## src/rtl/spi_rom_responder_pkg.sv

```systemverilog
// Shared constants for the SPI flash-ROM responder: opcode, frame lengths
// and FSM state encodings.
package spi_rom_responder_pkg;

    localparam logic [7:0] SPI_CMD_READ = 8'h03;
    localparam int SPI_CMD_LEN  = 8;
    localparam int SPI_ADDR_LEN = 24;
    localparam int SPI_DATA_LEN = 8;

    localparam logic [2:0] ST_IDLE   = 3'd0;
    localparam logic [2:0] ST_CMD    = 3'd1;
    localparam logic [2:0] ST_ADDR   = 3'd2;
    localparam logic [2:0] ST_DATA   = 3'd3;
    localparam logic [2:0] ST_IGNORE = 3'd4;

    // Bit-counter value reached on the last bit of a field of the given length.
    function automatic logic [4:0] cnt_last(input int len);
        return 5'(len - 1);
    endfunction

endpackage

```

## src/rtl/spi_rom_responder_edge_sync.sv

```systemverilog
// Synchronizer for one SPI pin: SYNC_STAGES flops, then registered rise/fall
// pulses aligned with the synchronized level.
module spi_edge_sync #(
    parameter int SYNC_STAGES = 2
) (
    input  logic clk,
    input  logic reset,
    input  logic din,
    output logic level,
    output logic rise,
    output logic fall
);

    // sync_q[SYNC_STAGES-1] is the last synchronizer stage, sync_q[SYNC_STAGES] the previous sample.
    logic [SYNC_STAGES:0] sync_q;

    always_ff @(posedge clk) begin
        if (reset) begin
            sync_q <= '0;
            rise   <= 1'b0;
            fall   <= 1'b0;
        end else begin
            sync_q <= {sync_q[SYNC_STAGES-1:0], din};
            rise   <= sync_q[SYNC_STAGES-1] & ~sync_q[SYNC_STAGES];
            fall   <= ~sync_q[SYNC_STAGES-1] & sync_q[SYNC_STAGES];
        end
    end

    assign level = sync_q[SYNC_STAGES];

endmodule

```

## src/rtl/spi_rom_responder.sv

```systemverilog
// SPI flash-ROM emulator: decodes READ (0x03) + 24-bit address, then streams
// bytes from a synchronous external memory MSB-first until CS drops.
module spi_rom_responder
    import spi_rom_responder_pkg::*;
#(
    parameter int ADDR_BITS   = 11,
    parameter int SYNC_STAGES = 2
) (
    input  logic                 clk,
    input  logic                 reset,
    input  logic                 spi_cs,
    input  logic                 spi_sclk,
    input  logic                 spi_mosi,
    output logic                 spi_miso,
    output logic [ADDR_BITS-1:0] rom_addr,
    output logic                 rom_re,
    input  logic [7:0]           rom_data,
    output logic                 busy,
    output logic                 cmd_err
);

    logic cs_lvl, cs_rise, cs_fall;
    logic sclk_lvl, sclk_rise, sclk_fall;
    logic mosi_lvl, mosi_rise, mosi_fall;

    spi_edge_sync #(.SYNC_STAGES(SYNC_STAGES)) u_cs_sync (
        .clk(clk), .reset(reset), .din(spi_cs),
        .level(cs_lvl), .rise(cs_rise), .fall(cs_fall)
    );

    spi_edge_sync #(.SYNC_STAGES(SYNC_STAGES)) u_sclk_sync (
        .clk(clk), .reset(reset), .din(spi_sclk),
        .level(sclk_lvl), .rise(sclk_rise), .fall(sclk_fall)
    );

    spi_edge_sync #(.SYNC_STAGES(SYNC_STAGES)) u_mosi_sync (
        .clk(clk), .reset(reset), .din(spi_mosi),
        .level(mosi_lvl), .rise(mosi_rise), .fall(mosi_fall)
    );

    logic unused_sync;
    assign unused_sync = ^{cs_fall, sclk_lvl, mosi_rise, mosi_fall};

    logic [2:0]           state;
    logic [4:0]           bit_cnt;
    logic [7:0]           cmd_sr;
    logic [ADDR_BITS-1:0] addr_sr;
    logic [7:0]           out_sr;
    logic                 load_p1;
    logic [7:0]           cmd_next;
    logic [ADDR_BITS-1:0] addr_next;

    // Only the low ADDR_BITS of the 24-bit address survive the shift.
    assign cmd_next  = {cmd_sr[6:0], mosi_lvl};
    assign addr_next = {addr_sr[ADDR_BITS-2:0], mosi_lvl};
    assign busy      = (state != ST_IDLE);

    always_ff @(posedge clk) begin
        if (reset) begin
            state    <= ST_IDLE;
            bit_cnt  <= '0;
            cmd_sr   <= '0;
            addr_sr  <= '0;
            out_sr   <= '0;
            load_p1  <= 1'b0;
            spi_miso <= 1'b0;
            rom_addr <= '0;
            rom_re   <= 1'b0;
            cmd_err  <= 1'b0;
        end else begin
            rom_re  <= 1'b0;
            cmd_err <= 1'b0;
            load_p1 <= rom_re;
            // CS low overrides any SCLK edge seen in the same cycle.
            if (state != ST_IDLE && !cs_lvl) begin
                state    <= ST_IDLE;
                bit_cnt  <= '0;
                cmd_sr   <= '0;
                addr_sr  <= '0;
                out_sr   <= '0;
                load_p1  <= 1'b0;
                spi_miso <= 1'b0;
            end else begin
                case (state)
                    ST_IDLE: begin
                        spi_miso <= 1'b0;
                        bit_cnt  <= '0;
                        if (cs_rise) state <= ST_CMD;
                    end
                    ST_CMD: begin
                        if (sclk_rise) begin
                            cmd_sr <= cmd_next;
                            if (bit_cnt == cnt_last(SPI_CMD_LEN)) begin
                                bit_cnt <= '0;
                                if (cmd_next == SPI_CMD_READ) begin
                                    state <= ST_ADDR;
                                end else begin
                                    cmd_err <= 1'b1;
                                    state   <= ST_IGNORE;
                                end
                            end else begin
                                bit_cnt <= bit_cnt + 5'd1;
                            end
                        end
                    end
                    ST_ADDR: begin
                        if (sclk_rise) begin
                            addr_sr <= addr_next;
                            if (bit_cnt == cnt_last(SPI_ADDR_LEN)) begin
                                bit_cnt  <= '0;
                                rom_addr <= addr_next;
                                rom_re   <= 1'b1;
                                state    <= ST_DATA;
                            end else begin
                                bit_cnt <= bit_cnt + 5'd1;
                            end
                        end
                    end
                    ST_DATA: begin
                        // Fetched byte lands well before the next SCLK fall.
                        if (load_p1) begin
                            out_sr <= rom_data;
                        end else if (sclk_fall) begin
                            spi_miso <= out_sr[7];
                            out_sr   <= {out_sr[6:0], 1'b0};
                            if (bit_cnt == cnt_last(SPI_DATA_LEN)) begin
                                bit_cnt  <= '0;
                                rom_addr <= rom_addr + 1'b1;
                                rom_re   <= 1'b1;
                            end else begin
                                bit_cnt <= bit_cnt + 5'd1;
                            end
                        end
                    end
                    ST_IGNORE: begin
                        spi_miso <= 1'b0;
                    end
                    default: begin
                        state <= ST_IDLE;
                    end
                endcase
            end
        end
    end

endmodule

```

## config.mk

```make
export PLATFORM = ihp-sg13g2
export DESIGN_NAME = spi_rom_responder
export DESIGN_NICKNAME = d
export VERILOG_FILES = /design/src/rtl/spi_rom_responder_pkg.sv /design/src/rtl/spi_rom_responder_edge_sync.sv /design/src/rtl/spi_rom_responder.sv
export SDC_FILE = /design/constraint.sdc
export NUM_CORES = 1
export LEC_CHECK = 0
export BUFFER_PORTS_ARGS = -buffer_cell sg13g2_buf_2
export CAP_MARGIN = 10
export CORE_ASPECT_RATIO = 1.5
export CORE_MARGIN = 20
export CORE_UTILIZATION = 30
export DETAILED_ROUTE_END_ITERATION = 7
export GPL_TIMING_DRIVEN = 0
export SYNTH_ARGS = -nofsm -noshare
export SYNTH_HDL_FRONTEND = slang
export SYNTH_SLANG_ARGS = --single-unit
```

## constraint.sdc

```tcl
create_clock -name clk -period 2.6 [get_ports clk]
set_clock_uncertainty 0.2 [all_clocks]
set_input_delay 0.52 -clock clk [delete_from_list [all_inputs] [get_ports clk]]
set_output_delay 0.52 -clock clk [all_outputs]
set_load 0.01 [all_outputs]
```

=== Word-level counts from Yosys, hierarchy flattened ===
Cells that the tools add are included.

* Word-level logic and storage cells: 95
* Bits in registers: 60
* Bits of input ports: 13

* Multiplexer cells: 32
* Reductions and logical operators: 19
* Add/subtract/negate cells: 2
* Equal/unequal tests: 15
* Bitwise logic cells: 11

{| class="wikitable"
|+ Operators with widths
! operator !! count
|-
| $mux W11 || 5
|-
| $mux W5 || 6
|-
| $pmux W11 S2 || 1
|-
| $pmux W5 S4 || 1
|-
| $mux W3 || 6
|-
| $mux W8 || 2
|-
| $pmux W3 S4 || 1
|-
| $add A11 B1 Y11 const B || 1
|-
| $eq A8 B2 Y1 const B || 1
|-
| $mux W1 || 8
|-
| $ne A2 B1 Y1 const B || 4
|-
| $ne A2 B2 Y1 const B || 4
|-
| $not A1 Y1 || 8
|-
| $reduce_and A7 Y1 || 1
|-
| $eq A3 B2 Y1 const B || 2
|-
| $reduce_and A2 Y1 || 3
|-
| $reduce_and A6 Y1 || 1
|-
| $reduce_bool A2 Y1 || 3
|-
| $reduce_or A2 Y1 || 3
|-
| $add A5 B1 Y5 const B || 1
|-
| $eq A5 B3 Y1 const B || 1
|-
| $eq A5 B5 Y1 const B || 1
|-
| $reduce_and A5 Y1 || 1
|-
| $reduce_or A5 Y1 || 1
|-
| other kinds (10) || 13
|}

=== Longest topological paths before layout ===
Gate-level depths: netlist of the first run.

* Depth in word-level cells: 5
* Depth in mapped cells: 7
* Mapped depth without buffers: 5

=== By module ===
From an unflattened synthesis of the first run, not the netlist that was laid out.

* Cells, all modules: 350
* Area total of the unflattened synthesis: 5744.1 um2

{| class="wikitable"
|+ Modules (own cells, without submodules)
! module !! cells an instance !! instances !! area each (um2) !! sequential area each (um2)
|-
| spi_rom_responder || 314 || 1 || 4824.1 || 2351.5
|-
| spi_edge_sync || 12 || 3 || 306.6 || 244.9
|}

=== Worst setup path after synthesis of the first run ===
No wires, ideal clock.

* Path type: register to register
* Start point: register bit_cnt[0]
* End point: register rom_addr[0]
* Path buffers: 2
* Slack: 1.308 ns
* Arrival: 0.971 ns
* Setup time: 0.120 ns
* Required time: 2.280 ns
* Cell stages (with the launch flop): 8
* Cells stage by stage: dfrbpq_1 > nand3_1 > nand2b_1 > buf_4 > or4_1 > buf_8 > or2_1 > a21oi_2

* Word-level cells in the longest chain between the ends: 3
* Elaborated cells on any way between the ends: 5

{| class="wikitable"
|+ Ends and longest elaborated chain
! what !! RTL line !! RTL
|-
| from (decl) || spi_rom_responder.sv:45 || <nowiki>logic [4:0] bit_cnt;</nowiki>
|-
| from (signal assigned) || spi_rom_responder.sv:102 || <nowiki>bit_cnt <= bit_cnt + 5'd1;</nowiki>
|-
| from (signal assigned) || spi_rom_responder.sv:115 || <nowiki>bit_cnt <= bit_cnt + 5'd1;</nowiki>
|-
| from (signal assigned) || spi_rom_responder.sv:131 || <nowiki>bit_cnt <= bit_cnt + 5'd1;</nowiki>
|-
| $eq A5 B5 Y1 or $eq A5 B3 Y1 (tied branches) || spi_rom_responder.sv:109, spi_rom_responder.sv:126 ||
|-
| $ne A2 B2 Y1 (no source line) || -- ||
|-
| $reduce_and A7 Y1 (no source line) * || -- ||
|-
| to (signal assigned) || spi_rom_responder.sv:111 || <nowiki>rom_addr <= addr_next;</nowiki>
|-
| to (signal assigned) || spi_rom_responder.sv:128 || <nowiki>rom_addr <= rom_addr + 1'b1;</nowiki>
|-
| to (decl) || spi_rom_responder.sv:15 || <nowiki>output logic [ADDR_BITS-1:0] rom_addr,</nowiki>
|}

Mark *: on every way between the ends. The rest lies on a longest branch, timed or not.
A chain may end at the register's enable or synchronous reset.

=== Final worst setup path of the first run ===
* Start point: register state[0]
* End point: output busy

* Word-level cells in the longest chain between the ends: 1

{| class="wikitable"
|+ Ends and longest elaborated chain
! what !! RTL line !! RTL
|-
| from (decl) || spi_rom_responder.sv:44 || <nowiki>logic [2:0] state;</nowiki>
|-
| from (signal assigned) || spi_rom_responder.sv:60 || <nowiki>state <= ST_IDLE;</nowiki>
|-
| from (signal assigned) || spi_rom_responder.sv:76 || <nowiki>state <= ST_IDLE;</nowiki>
|-
| from (signal assigned) || spi_rom_responder.sv:88 || <nowiki>if (cs_rise) state <= ST_CMD;</nowiki>
|-
| $reduce_bool A3 Y1 || spi_rom_responder.sv:56 || <nowiki>assign busy = (state != ST_IDLE);</nowiki>
|-
| to (decl) || spi_rom_responder.sv:18 || <nowiki>output logic busy,</nowiki>
|}

No other way between the ends.

==> metrics, run 1 <==
Setup Buffers After CTS 0; TritonCTS clock tree built; Setup Viol. Count Final 0; vias in the first global route around 2700; VDD IR-drop max between 0.003 and 0.004 V; wire length of the first global-routing pass around 17 mm; source of the worst register-to-register timing path bit_cnt[0]; Mapped Area 0.00558 sq mm; beginning of the critical path state[0]; shortest clock period the worst path allows after layout 1.83 ns; distinct cell type count of the synthesized netlist 33; pin count of the biggest net entering global routing 17; final slew viol count 0; Overall Global Routing Usage just under 5%; post-placement cell area 0.00637 sq mm; post-cts resize count 0; Pre-antenna DRT Iters 4; final period utilization between 70% and 80%; Clock transition at path regs 0.03 ns; count of warnings emitted by yosys 1; Crit path required time about 1.9 ns; vias per cell approximately 5.7; Worst-Skew Late Latency 0.29 ns; average detailed-routed wire length per instance ~22 um; number of max-cap violations 0; DIE HEIGHT between 200 and 250 um; main area contributors after synthesis dfrbpq_1 53%, a21oi_1 7.2%, nand2_1 6.0%; layout cell share with drive strength beyond 1 12.8%; type of element capturing the critical path primary output; unrepaired setup endpoints after global routing false; final instance area 0.00715 sq mm; core footprint 0.0180 sq mm; cell count after synthesis 345; number of core rows 43; root buffer cell buf_8; diode count 0; most frequent cells after synthesis 60 x dfrbpq_1, 46 x nand2_1, 44 x a21oi_1; post-synthesis sequential area ratio between 50% and 60%; number of buffers added by the clock tree synthesis step 17; count of routing violations after the opening detailed-route iteration approximately 180; pins over their fanout limit 1; failing checks fanout limit; Critical Path Fanout Max 8; number of antenna violations at the first check in global routing 0; area added between synthesis and finish 28.1%; run status finished with violations; Max Clk Rate 546 MHz; DPL Wire Length 8.16 mm; most frequent cell after synthesis dfrbpq_1; count of hold buffers inserted by post-cts repair 0; drt drc 0; total power 2.61 mW; slew at the pin closest to its max-slew limit ~0.32 ns; Hold Vio Cnt, Final 0; Slew Limit Headroom between 80 and 90%; top flip-flop cell by instance count after synthesis dfrbpq_1; Worst Setup Start Kind flop; Starting Density between 30% and 40%; library cell occupying the most area in the post-synthesis netlist dfrbpq_1; port bufs 27; vias ~2700; total of fill cells in the finished design about 1100; number of clock sinks seen by CTS 60; Worst Min Path Start u_cs_sync.sync_q[0]; Die Outline Area around 0.031 sq mm; RD Place Congestion just under 0.5; number of nets in the layout 480; total congestion overflow after global routing 0; number of levels in the clock H-tree 4; Tapcell Cnt 0; Setup TNS Final 0 ns; horizontal extent of the die ~150 um; CTS max path bufs 2; Power Dens Cells 365 mW/mm^2; post-route ant nets 0; number of placed I/O pins 28; Worst Hold Class flop to flop; count of state elements after synthesis 60; mean instance size in the synthesized netlist 16.2 sq um; routed wire length 10.5 mm; Static Leak just over 700 nW; post-synth top area share 52.7%; type of the worst setup path flop to primary output; critical path arrival roughly 1.1 ns
sequential cells by signal, indices dropped and copies added (netlist names):
name,count
out_sr,8
u_sclk_sync.fall,1
spi_miso,1
cmd_err,1
rom_re,1
u_sclk_sync.sync_q,3
rom_addr,11
u_cs_sync.rise,1
state,3
load_p1,1
cmd_sr,7
bit_cnt,5
addr_sr,10
u_mosi_sync.sync_q,3
u_sclk_sync.rise,1
u_cs_sync.sync_q,3
critical path: stages, from the launching register on:
cell      delay, ns
dfrbpq_1       0.20
buf_2          0.10
buf_1          0.14
nor3_1         0.21
inv_1          0.09
buf_2          0.10
per-stage QoR:
stage	std cells	setup slack, ns	hold WS (ns)	utilization [%]
final	469	0.767	0.0565	39.6
after global routing	469	0.633	0.0596	39.6
after CTS	469	0.751	0.0530	39.6
after detailed placement	448	0.837	0.0502	35.4
after global placement	431	1.02	0.0425	34.7
after floorplan	404	1.31	0.0331	-
cell usage in the layout, fill, tap and decap left out, types with 2 or more instances in the layout:
cell      synthesis  routed
a21oi_1          44      44
a22oi_1           9       9
and2_1            6       6
and3_1            3       3
buf_1             8      25
buf_16            0      16
buf_2             4      31
buf_4             3       3
buf_8             4       5
dfrbpq_1         60      60
inv_1            13      17
mux2_1            8       8
nand2_1          46      46
nand2b_1         13      13
nand3_1           7       7
nand4_1           4       4
nor2_1           41      41
nor2b_1          14      14
nor3_1           18      18
nor4_1            6       6
o21ai_1          14      14
or2_1             5       5
or4_2             2       2
tiehi             1      60
xor2_1            3       3
report_power, final:
group	switching, mW	internal (mW)	total [mW]
clock	0.336	0.922	1.26
sequential	0.00415	1.26	1.27
combinational	0.0522	0.0295	0.0818
total	0.392	2.21	2.61
cell type report:
type	instances	area, sq um	share of cell area (%)
Inverter	13	70.8	0.990
Buffer	19	232	3.25
Clock buffer	17	749	10.5
Clock inverter	4	21.8	0.305
Timing Repair Buffer	44	368	5.15
Tie cell	60	435	6.09
Multi-Input combinational cell	252	2330	32.6
Sequential cell	60	2940	41.1
path summary, 6_finish.rpt:
check | endpoint | slack (ns) | depth (start not counted)
setup reg to reg | rom_addr[7] | 0.81 | 9
hold reg to reg | u_cs_sync.sync_q[1] | 0.06 | 1
hold / removal | u_cs_sync.sync_q[1] | 0.06 | 1
setup / recovery | busy | 0.77 | 5
per-layer routing:
layer	global-route usage [%]	up-vias	wire length (um)
Metal5	0	-	0
Metal4	0	0	395
Metal3	6.82	68	4140
Metal2	13.7	1173	5990
Metal1	-	1409	-
cells by family after synthesis:
| kind of cell | after synthesis | synth area share [%] |
|---|---|---|
| muxes | 8 | 2.60 |
| xor gates and xnor gates | 3 | 0.781 |
| DFF | 60 | 52.7 |
| other | 1 | 0.130 |
| AOI/OAI and AO/OA | 70 | 11.9 |
| and+or+nand+nor | 171 | 26.4 |
| buffers and inverters | 32 | 5.43 |
Power figures use the tool's default switching activity.
==> run 2, diff against run 1 <==
ABC_AREA = 1   (was not set)
clock period = 1.55 ns   (was 2.6 ns; I/O delays follow)
==> metrics, run 2 <==
run status finished with violations; failing checks fanout limit; largest registers rom_addr x11, addr_sr x10, out_sr x8; most frequent cell after synthesis dfrbpq_1; Worst Setup Start Kind flop; post-synth top area share 55.7%; cell depth of the worst min-delay path 3; VDD IR-drop max roughly 0.0081 V; number of antenna violations at the first check in global routing 0; critical path arrival ~1.5 ns; most frequent cells after synthesis 60 x dfrbpq_1, 49 x a21oi_1, 42 x o21ai_1; port bufs 26; TritonCTS clock tree built; DIE HEIGHT 202 um; post-synthesis sequential area ratio approximately 56%; count of warnings emitted by yosys 1; Worst Hold Class input pin to flop; post-route ant nets 0; Util after Layout a little over two fifths; Die Outline Area ~0.03 sq mm; vias in the first global route between 2000 and 3000; number of core rows between 40 and 50; pin count of the biggest net entering global routing 17; beginning of the critical path bit_cnt[0]; Overall Global Routing Usage under 10%; layout cell share with drive strength beyond 1 20.3%; Hold Vio Cnt, Final 0; Setup TNS Final 0 ns; Worst Hold Slack about 0.012 ns; cell count after synthesis 335; count of state elements after synthesis 60; RD Place Congestion a little under 0.5; Max Clk Rate approximately 670 MHz; DPL Wire Length 7.16 mm; FF-to-FF End rom_addr[1]; Cells after DPL 433; Non-Filler Instances between 400 and 500; wire length of the first global-routing pass approximately 16 mm; vias per cell between 5 and 6; pins over their fanout limit 1; Slew Limit Headroom between 90% and 100%; type of the worst setup path flop to flop; Power Dens Cells ~670 mW/mm^2; slew at the pin closest to its max-slew limit between 0.2 and 0.25 ns; Metal2 WL 5.63 mm; final period utilization 96.9%; top flip-flop cell by instance count after synthesis dfrbpq_1; number of max-cap violations 0; library cell occupying the most area in the post-synthesis netlist dfrbpq_1; CTS max path bufs 2; main area contributors after synthesis dfrbpq_1 56%, a21oi_1 8.4%, o21ai_1 7.2%; Static Leak 661 nW; Tapcell Cnt 0; minimum setup slack after placement -0.262 ns; number of nets in the layout about 500; core footprint about 0.017 sq mm; Starting Density between 30% and 40%; logic depth of the worst register-to-register path 13; Mapped Area 0.00528 sq mm; Crit path required time approximately 1.5 ns; worst-case setup margin in the final layout slightly below 0.05 ns; number of levels in the clock H-tree 4; Clock transition at path regs about 0.03 ns; drt drc 0; max FFs per register 11; destination of the worst hold path rom_addr[4]; diode count 0; Worst-Skew Late Latency about 0.30 ns; shortest clock period the worst path allows after layout 1.50 ns; Critical Path Fanout Max 7; root buffer cell buf_8; register containing the most flip-flops in the final layout rom_addr; most common cell after layout, fill and taps aside tiehi; average detailed-routed wire length per instance ~20 um; Metal3 Routed Length 3.94 mm; vias 2536; Pre-antenna DRT Iters 4; area added between synthesis and finish 37.3%; number of buffers added by the clock tree synthesis step 17; Worst Min Path Start reset; final slew viol count 0; total congestion overflow after global routing 0; source of the worst register-to-register timing path bit_cnt[0]; total of fill cells in the finished design between 1000 and 1500; Metal4 Routed Length between 200 and 300 um; Setup Viol. Count Final 0; number of clock sinks seen by CTS 60; mean instance size in the synthesized netlist between 15 and 20 sq um; number of placed I/O pins 28; type of element capturing the critical path flop; unrepaired setup endpoints after global routing true; horizontal extent of the die 148 um; count of routing violations after the opening detailed-route iteration around 130; commonest cells after routing, fill and taps aside 60 x tiehi, 55 x dfrbpq_1, 48 x a21oi_1, 42 x inv_1, 42 x o21ai_1; distinct cell type count of the synthesized netlist 28; routed wire length 9.86 mm; register-to-register path setup slack approximately 0.048 ns
-- run 2: changes by cell type after synthesis, moves of 9 or more --
cell / delta
inv_1: +28
nand2_1: -16
nor2_1: -17
nor2b_1: +9
nor3_1: -10
o21ai_1: +28
-- run 2: layout make-up --
type | count | area (sq um) | share of cell area (%)
plain buffers | 13 | 127 | 1.75
clock buffers | 17 | 749 | 10.3
clock inverters | 4 | 21.8 | 0.300
inverters | 43 | 247 | 3.41
multi-input cells | 218 | 2030 | 28.0
flip-flops and latches | 60 | 2950 | 40.7
tie cells | 60 | 435 | 6.01
repair buffers | 72 | 688 | 9.49
-- run 2: worst max-delay path, stage by stage, from the launching register on --
cell      delay, ns
dfrbpq_2       0.19
nand2_2        0.05
inv_2          0.04
nand2_2        0.06
nor2_2         0.09
nand3_1        0.15
nand2_2        0.07
nand2_2        0.05
nor2b_2        0.12
buf_8          0.12
o21ai_1        0.06
nand2b_1       0.06
nand2_2        0.05
nor2b_1        0.06
-- run 2: cell families after synthesis --
| family | synth area share [%] |
|---|---|
| simple gates | 20.2 |
| compound gates | 17.1 |
| flops | 55.7 |
| buf+inv | 6.87 |
| other cells | 0.137 |
-- run 2: worst max-delay path by stage --
stage / end
2_1_floorplan: rom_addr[7]
3_5_place_dp: addr_sr[5]
5_1_grt: rom_addr[1]
3_3_place_gp: rom_addr[6]
6_report: rom_addr[1]
4_1_cts: rom_addr[1]
-- run 2: metrics by stage --
| step | power [mW] | area (sq um) |
|---|---|---|
| floorplan | 2.52 | 5710 |
| global placement | 2.63 | 5940 |
| detailed placement | 2.66 | 6040 |
| CTS | 4.82 | 6940 |
| global route | 5.03 | 7250 |
| finish | 4.86 | 7250 |
-- run 2: metal layers --
| layer | track usage (%) | vias to the layer above | share of wire [%] |
|---|---|---|---|
| Metal2 | 12.5 | 1093 | 57 |
| Metal3 | 6.88 | 48 | 40 |
| Metal5 | 0 | - | 0 |
| Metal4 | 0 | 0 | 2.9 |
| Metal1 | - | 1395 | - |
-- run 2: report_power, final --
group / switching, mW / internal [mW] / total [mW]
Clock: 0.568 / 1.55 / 2.12
Sequential: 0.0319 / 2.17 / 2.20
Combinational: 0.329 / 0.210 / 0.539
-- run 2: timing repair --
action	in CTS	in global routing
hold endpoints to repair	3	0
resized for setup	15	27
hold buffers	3	0
pin swaps	1	13
setup endpoints to repair	38	39
setup buffers	4	26
==> run 3, diff against run 2 <==
HOLD_SLACK_MARGIN = 0.06   (was not set)
==> metrics, run 3 (synthesized netlist as in run 2, its figures left out) <==
FF-to-FF End rom_addr[1]; number of antenna violations at the first check in global routing 0; drt drc 0; number of placed I/O pins 28; CTS max path bufs 2; worst-case setup margin in the final layout roughly 0.043 ns; Overall Global Routing Usage roughly 4.8%; CP bufs+invs 2; most common cell after layout, fill and taps aside tiehi; largest registers rom_addr x11, addr_sr x10, out_sr x8; slew at the pin closest to its max-slew limit around 0.21 ns; Power Dens Cells roughly 660 mW/mm^2; Slew Limit Headroom 91.6%; total congestion overflow after global routing 0; type of element capturing the critical path flop; Worst Min Path Start u_sclk_sync.sync_q[2]; Setup TNS Final 0 ns; DPL Wire Length around 7.2 mm; Critical Path Fanout Max 7; port bufs 26; Multi-input gate area around 0.0020 sq mm; source of the worst register-to-register timing path bit_cnt[0]; VDD IR-drop max between 0.007 and 0.008 V; Die Outline Area ~0.030 sq mm; number of buffers added by the clock tree synthesis step 17; Tapcell Cnt 0; vias in the first global route ~2600; shortest clock period the worst path allows after layout between 1.5 and 2 ns; FF+latch area around 0.0030 sq mm; routed wire length 10.1 mm; destination of the worst hold path u_sclk_sync.rise; critical path arrival about 1.5 ns; cell family with the largest share of critical-path delay simple AND/OR/NAND/NOR gates; Clock transition at path regs 0.03 ns; register-to-register path setup slack around 0.043 ns; total of fill cells in the finished design roughly 1000; post-route ant nets 0; DIE HEIGHT ~200 um; number of nets in the layout around 500; number of clock sinks seen by CTS 60; Crit path required time roughly 1.5 ns; Static Leak approximately 650 nW; pin count of the biggest net entering global routing 17; RD Place Congestion 0.497; number of levels in the clock H-tree 4; Hold Vio Cnt, Final 0; TritonCTS clock tree built; cell depth of the worst min-delay path 1; diode count 0; CP max stage cell dfrbpq_2; core footprint around 0.017 sq mm; logic depth of the worst register-to-register path 13; Cell Chain, Critical Path nand2_2, inv_2, nand2_2, nor2_2, nand3_1, nand2_2, nand2_2, nor2b_2, buf_8, o21ai_1, nand2b_1, nand2_2, nor2b_1; minimum setup slack after placement -0.262 ns; max FFs per register 11; vias around 2600; Worst-Skew Late Latency 0.30 ns; number of core rows 42; Worst Hold Class flop to flop; failing checks fanout limit; Max Clk Rate 664 MHz; commonest cells after routing, fill and taps aside 60 x tiehi, 54 x dfrbpq_1, 48 x a21oi_1, 43 x inv_1, 42 x o21ai_1; Starting Density 30.8%; unrepaired setup endpoints after global routing true; horizontal extent of the die ~150 um; most frequent cell on the critical path nand2_2; register containing the most flip-flops in the final layout rom_addr; Setup Viol. Count Final 0; run status finished with violations; number of max-cap violations 0; root buffer cell buf_8; critical path's largest stage delay 0.19 ns; Pre-antenna DRT Iters 4; type of the worst setup path flop to flop; count of routing violations after the opening detailed-route iteration 129; pins over their fanout limit 1; vias per cell approximately 5.2; layout cell share with drive strength beyond 1 about a fifth; final period utilization a little over nine tenths; area added between synthesis and finish 41.0%; Worst Setup Start Kind flop; final slew viol count 0; total power roughly 4.9 mW; wire length of the first global-routing pass about 16 mm; average detailed-routed wire length per instance 20.3 um
## run 3: changes by cell type in the layout (fill, tap and decap cells not counted), sizes merged
cell / before / now
buf: 99 / 98
dlygate4sd3: 3 / 15
## run 3: routing by layer
| layer | up-vias | routed length, um | global-route usage (%) |
|---|---|---|---|
| Metal4 | 0 | 267 | 0 |
| Metal2 | 1110 | 5820 | 12.8 |
| Metal1 | 1417 | - | - |
| Metal3 | 49 | 4000 | 6.93 |
| Metal5 | - | 0 | 0 |
## run 3: power by group
part | total (mW) | switching [mW] | internal [mW]
logic | 0.569 | 0.333 | 0.236
clock network | 2.12 | 0.566 | 1.55
registers | 2.21 | 0.0319 | 2.17
total | 4.89 | 0.931 | 3.96
## run 3: worst register-to-register path: stages (launching register included)
cell and delay, ns:
dfrbpq_2 0.19, nand2_2 0.05, inv_2 0.04, nand2_2 0.06, nor2_2 0.09, nand3_1 0.15
nand2_2 0.07, nand2_2 0.05, nor2b_2 0.12, buf_8 0.12, o21ai_1 0.07, nand2b_1 0.06
nand2_2 0.05, nor2b_1 0.06
## run 3: through the flow
step | std cells | hold slack (ns) | utilization, % | area [sq um]
2_1_floorplan | 394 | 0.0341 | - | 5710
3_3_place_gp | 420 | 0.0427 | 34.7 | 5940
5_1_grt | 498 | 0.0877 | 43.4 | 7440
3_5_place_dp | 433 | 0.0478 | 35.2 | 6040
4_1_cts | 473 | 0.0656 | 41.6 | 7140
6_report | 498 | 0.0444 | 43.4 | 7440
## run 3: layout make-up
type                    count  area share (%)
clock inverters             4           0.292
clock buffers              17            10.1
plain buffers              13            1.71
inverters                  43            3.29
tie cells                  60            5.85
repair buffers             83            11.9
multi-input cells         218            27.3
flip-flops and latches     60            39.6
## run 3: what timing repair did
| item | in CTS | in global routing |
|---|---|---|
| gates cloned | 0 | 0 |
| hold buffers | 15 | 0 |
| resized for setup | 15 | 28 |
| pin swaps | 1 | 13 |
| setup buffers | 4 | 25 |
| hold endpoints to repair | 15 | 0 |
| endpoints found under the setup margin | 38 | 39 |
## run 3: worst max-delay path by stage
stage,from,endpoint,slack [ns],cells after the start
6_report,bit_cnt[0],rom_addr[1],0.04,13
5_1_grt,bit_cnt[0],rom_addr[1],-0.05,12
4_1_cts,bit_cnt[0],rom_addr[1],0.0005,13
3_5_place_dp,state[1],addr_sr[5],-0.26,11
3_3_place_gp,state[0],rom_addr[6],-0.02,9
2_1_floorplan,bit_cnt[0],rom_addr[7],0.23,10
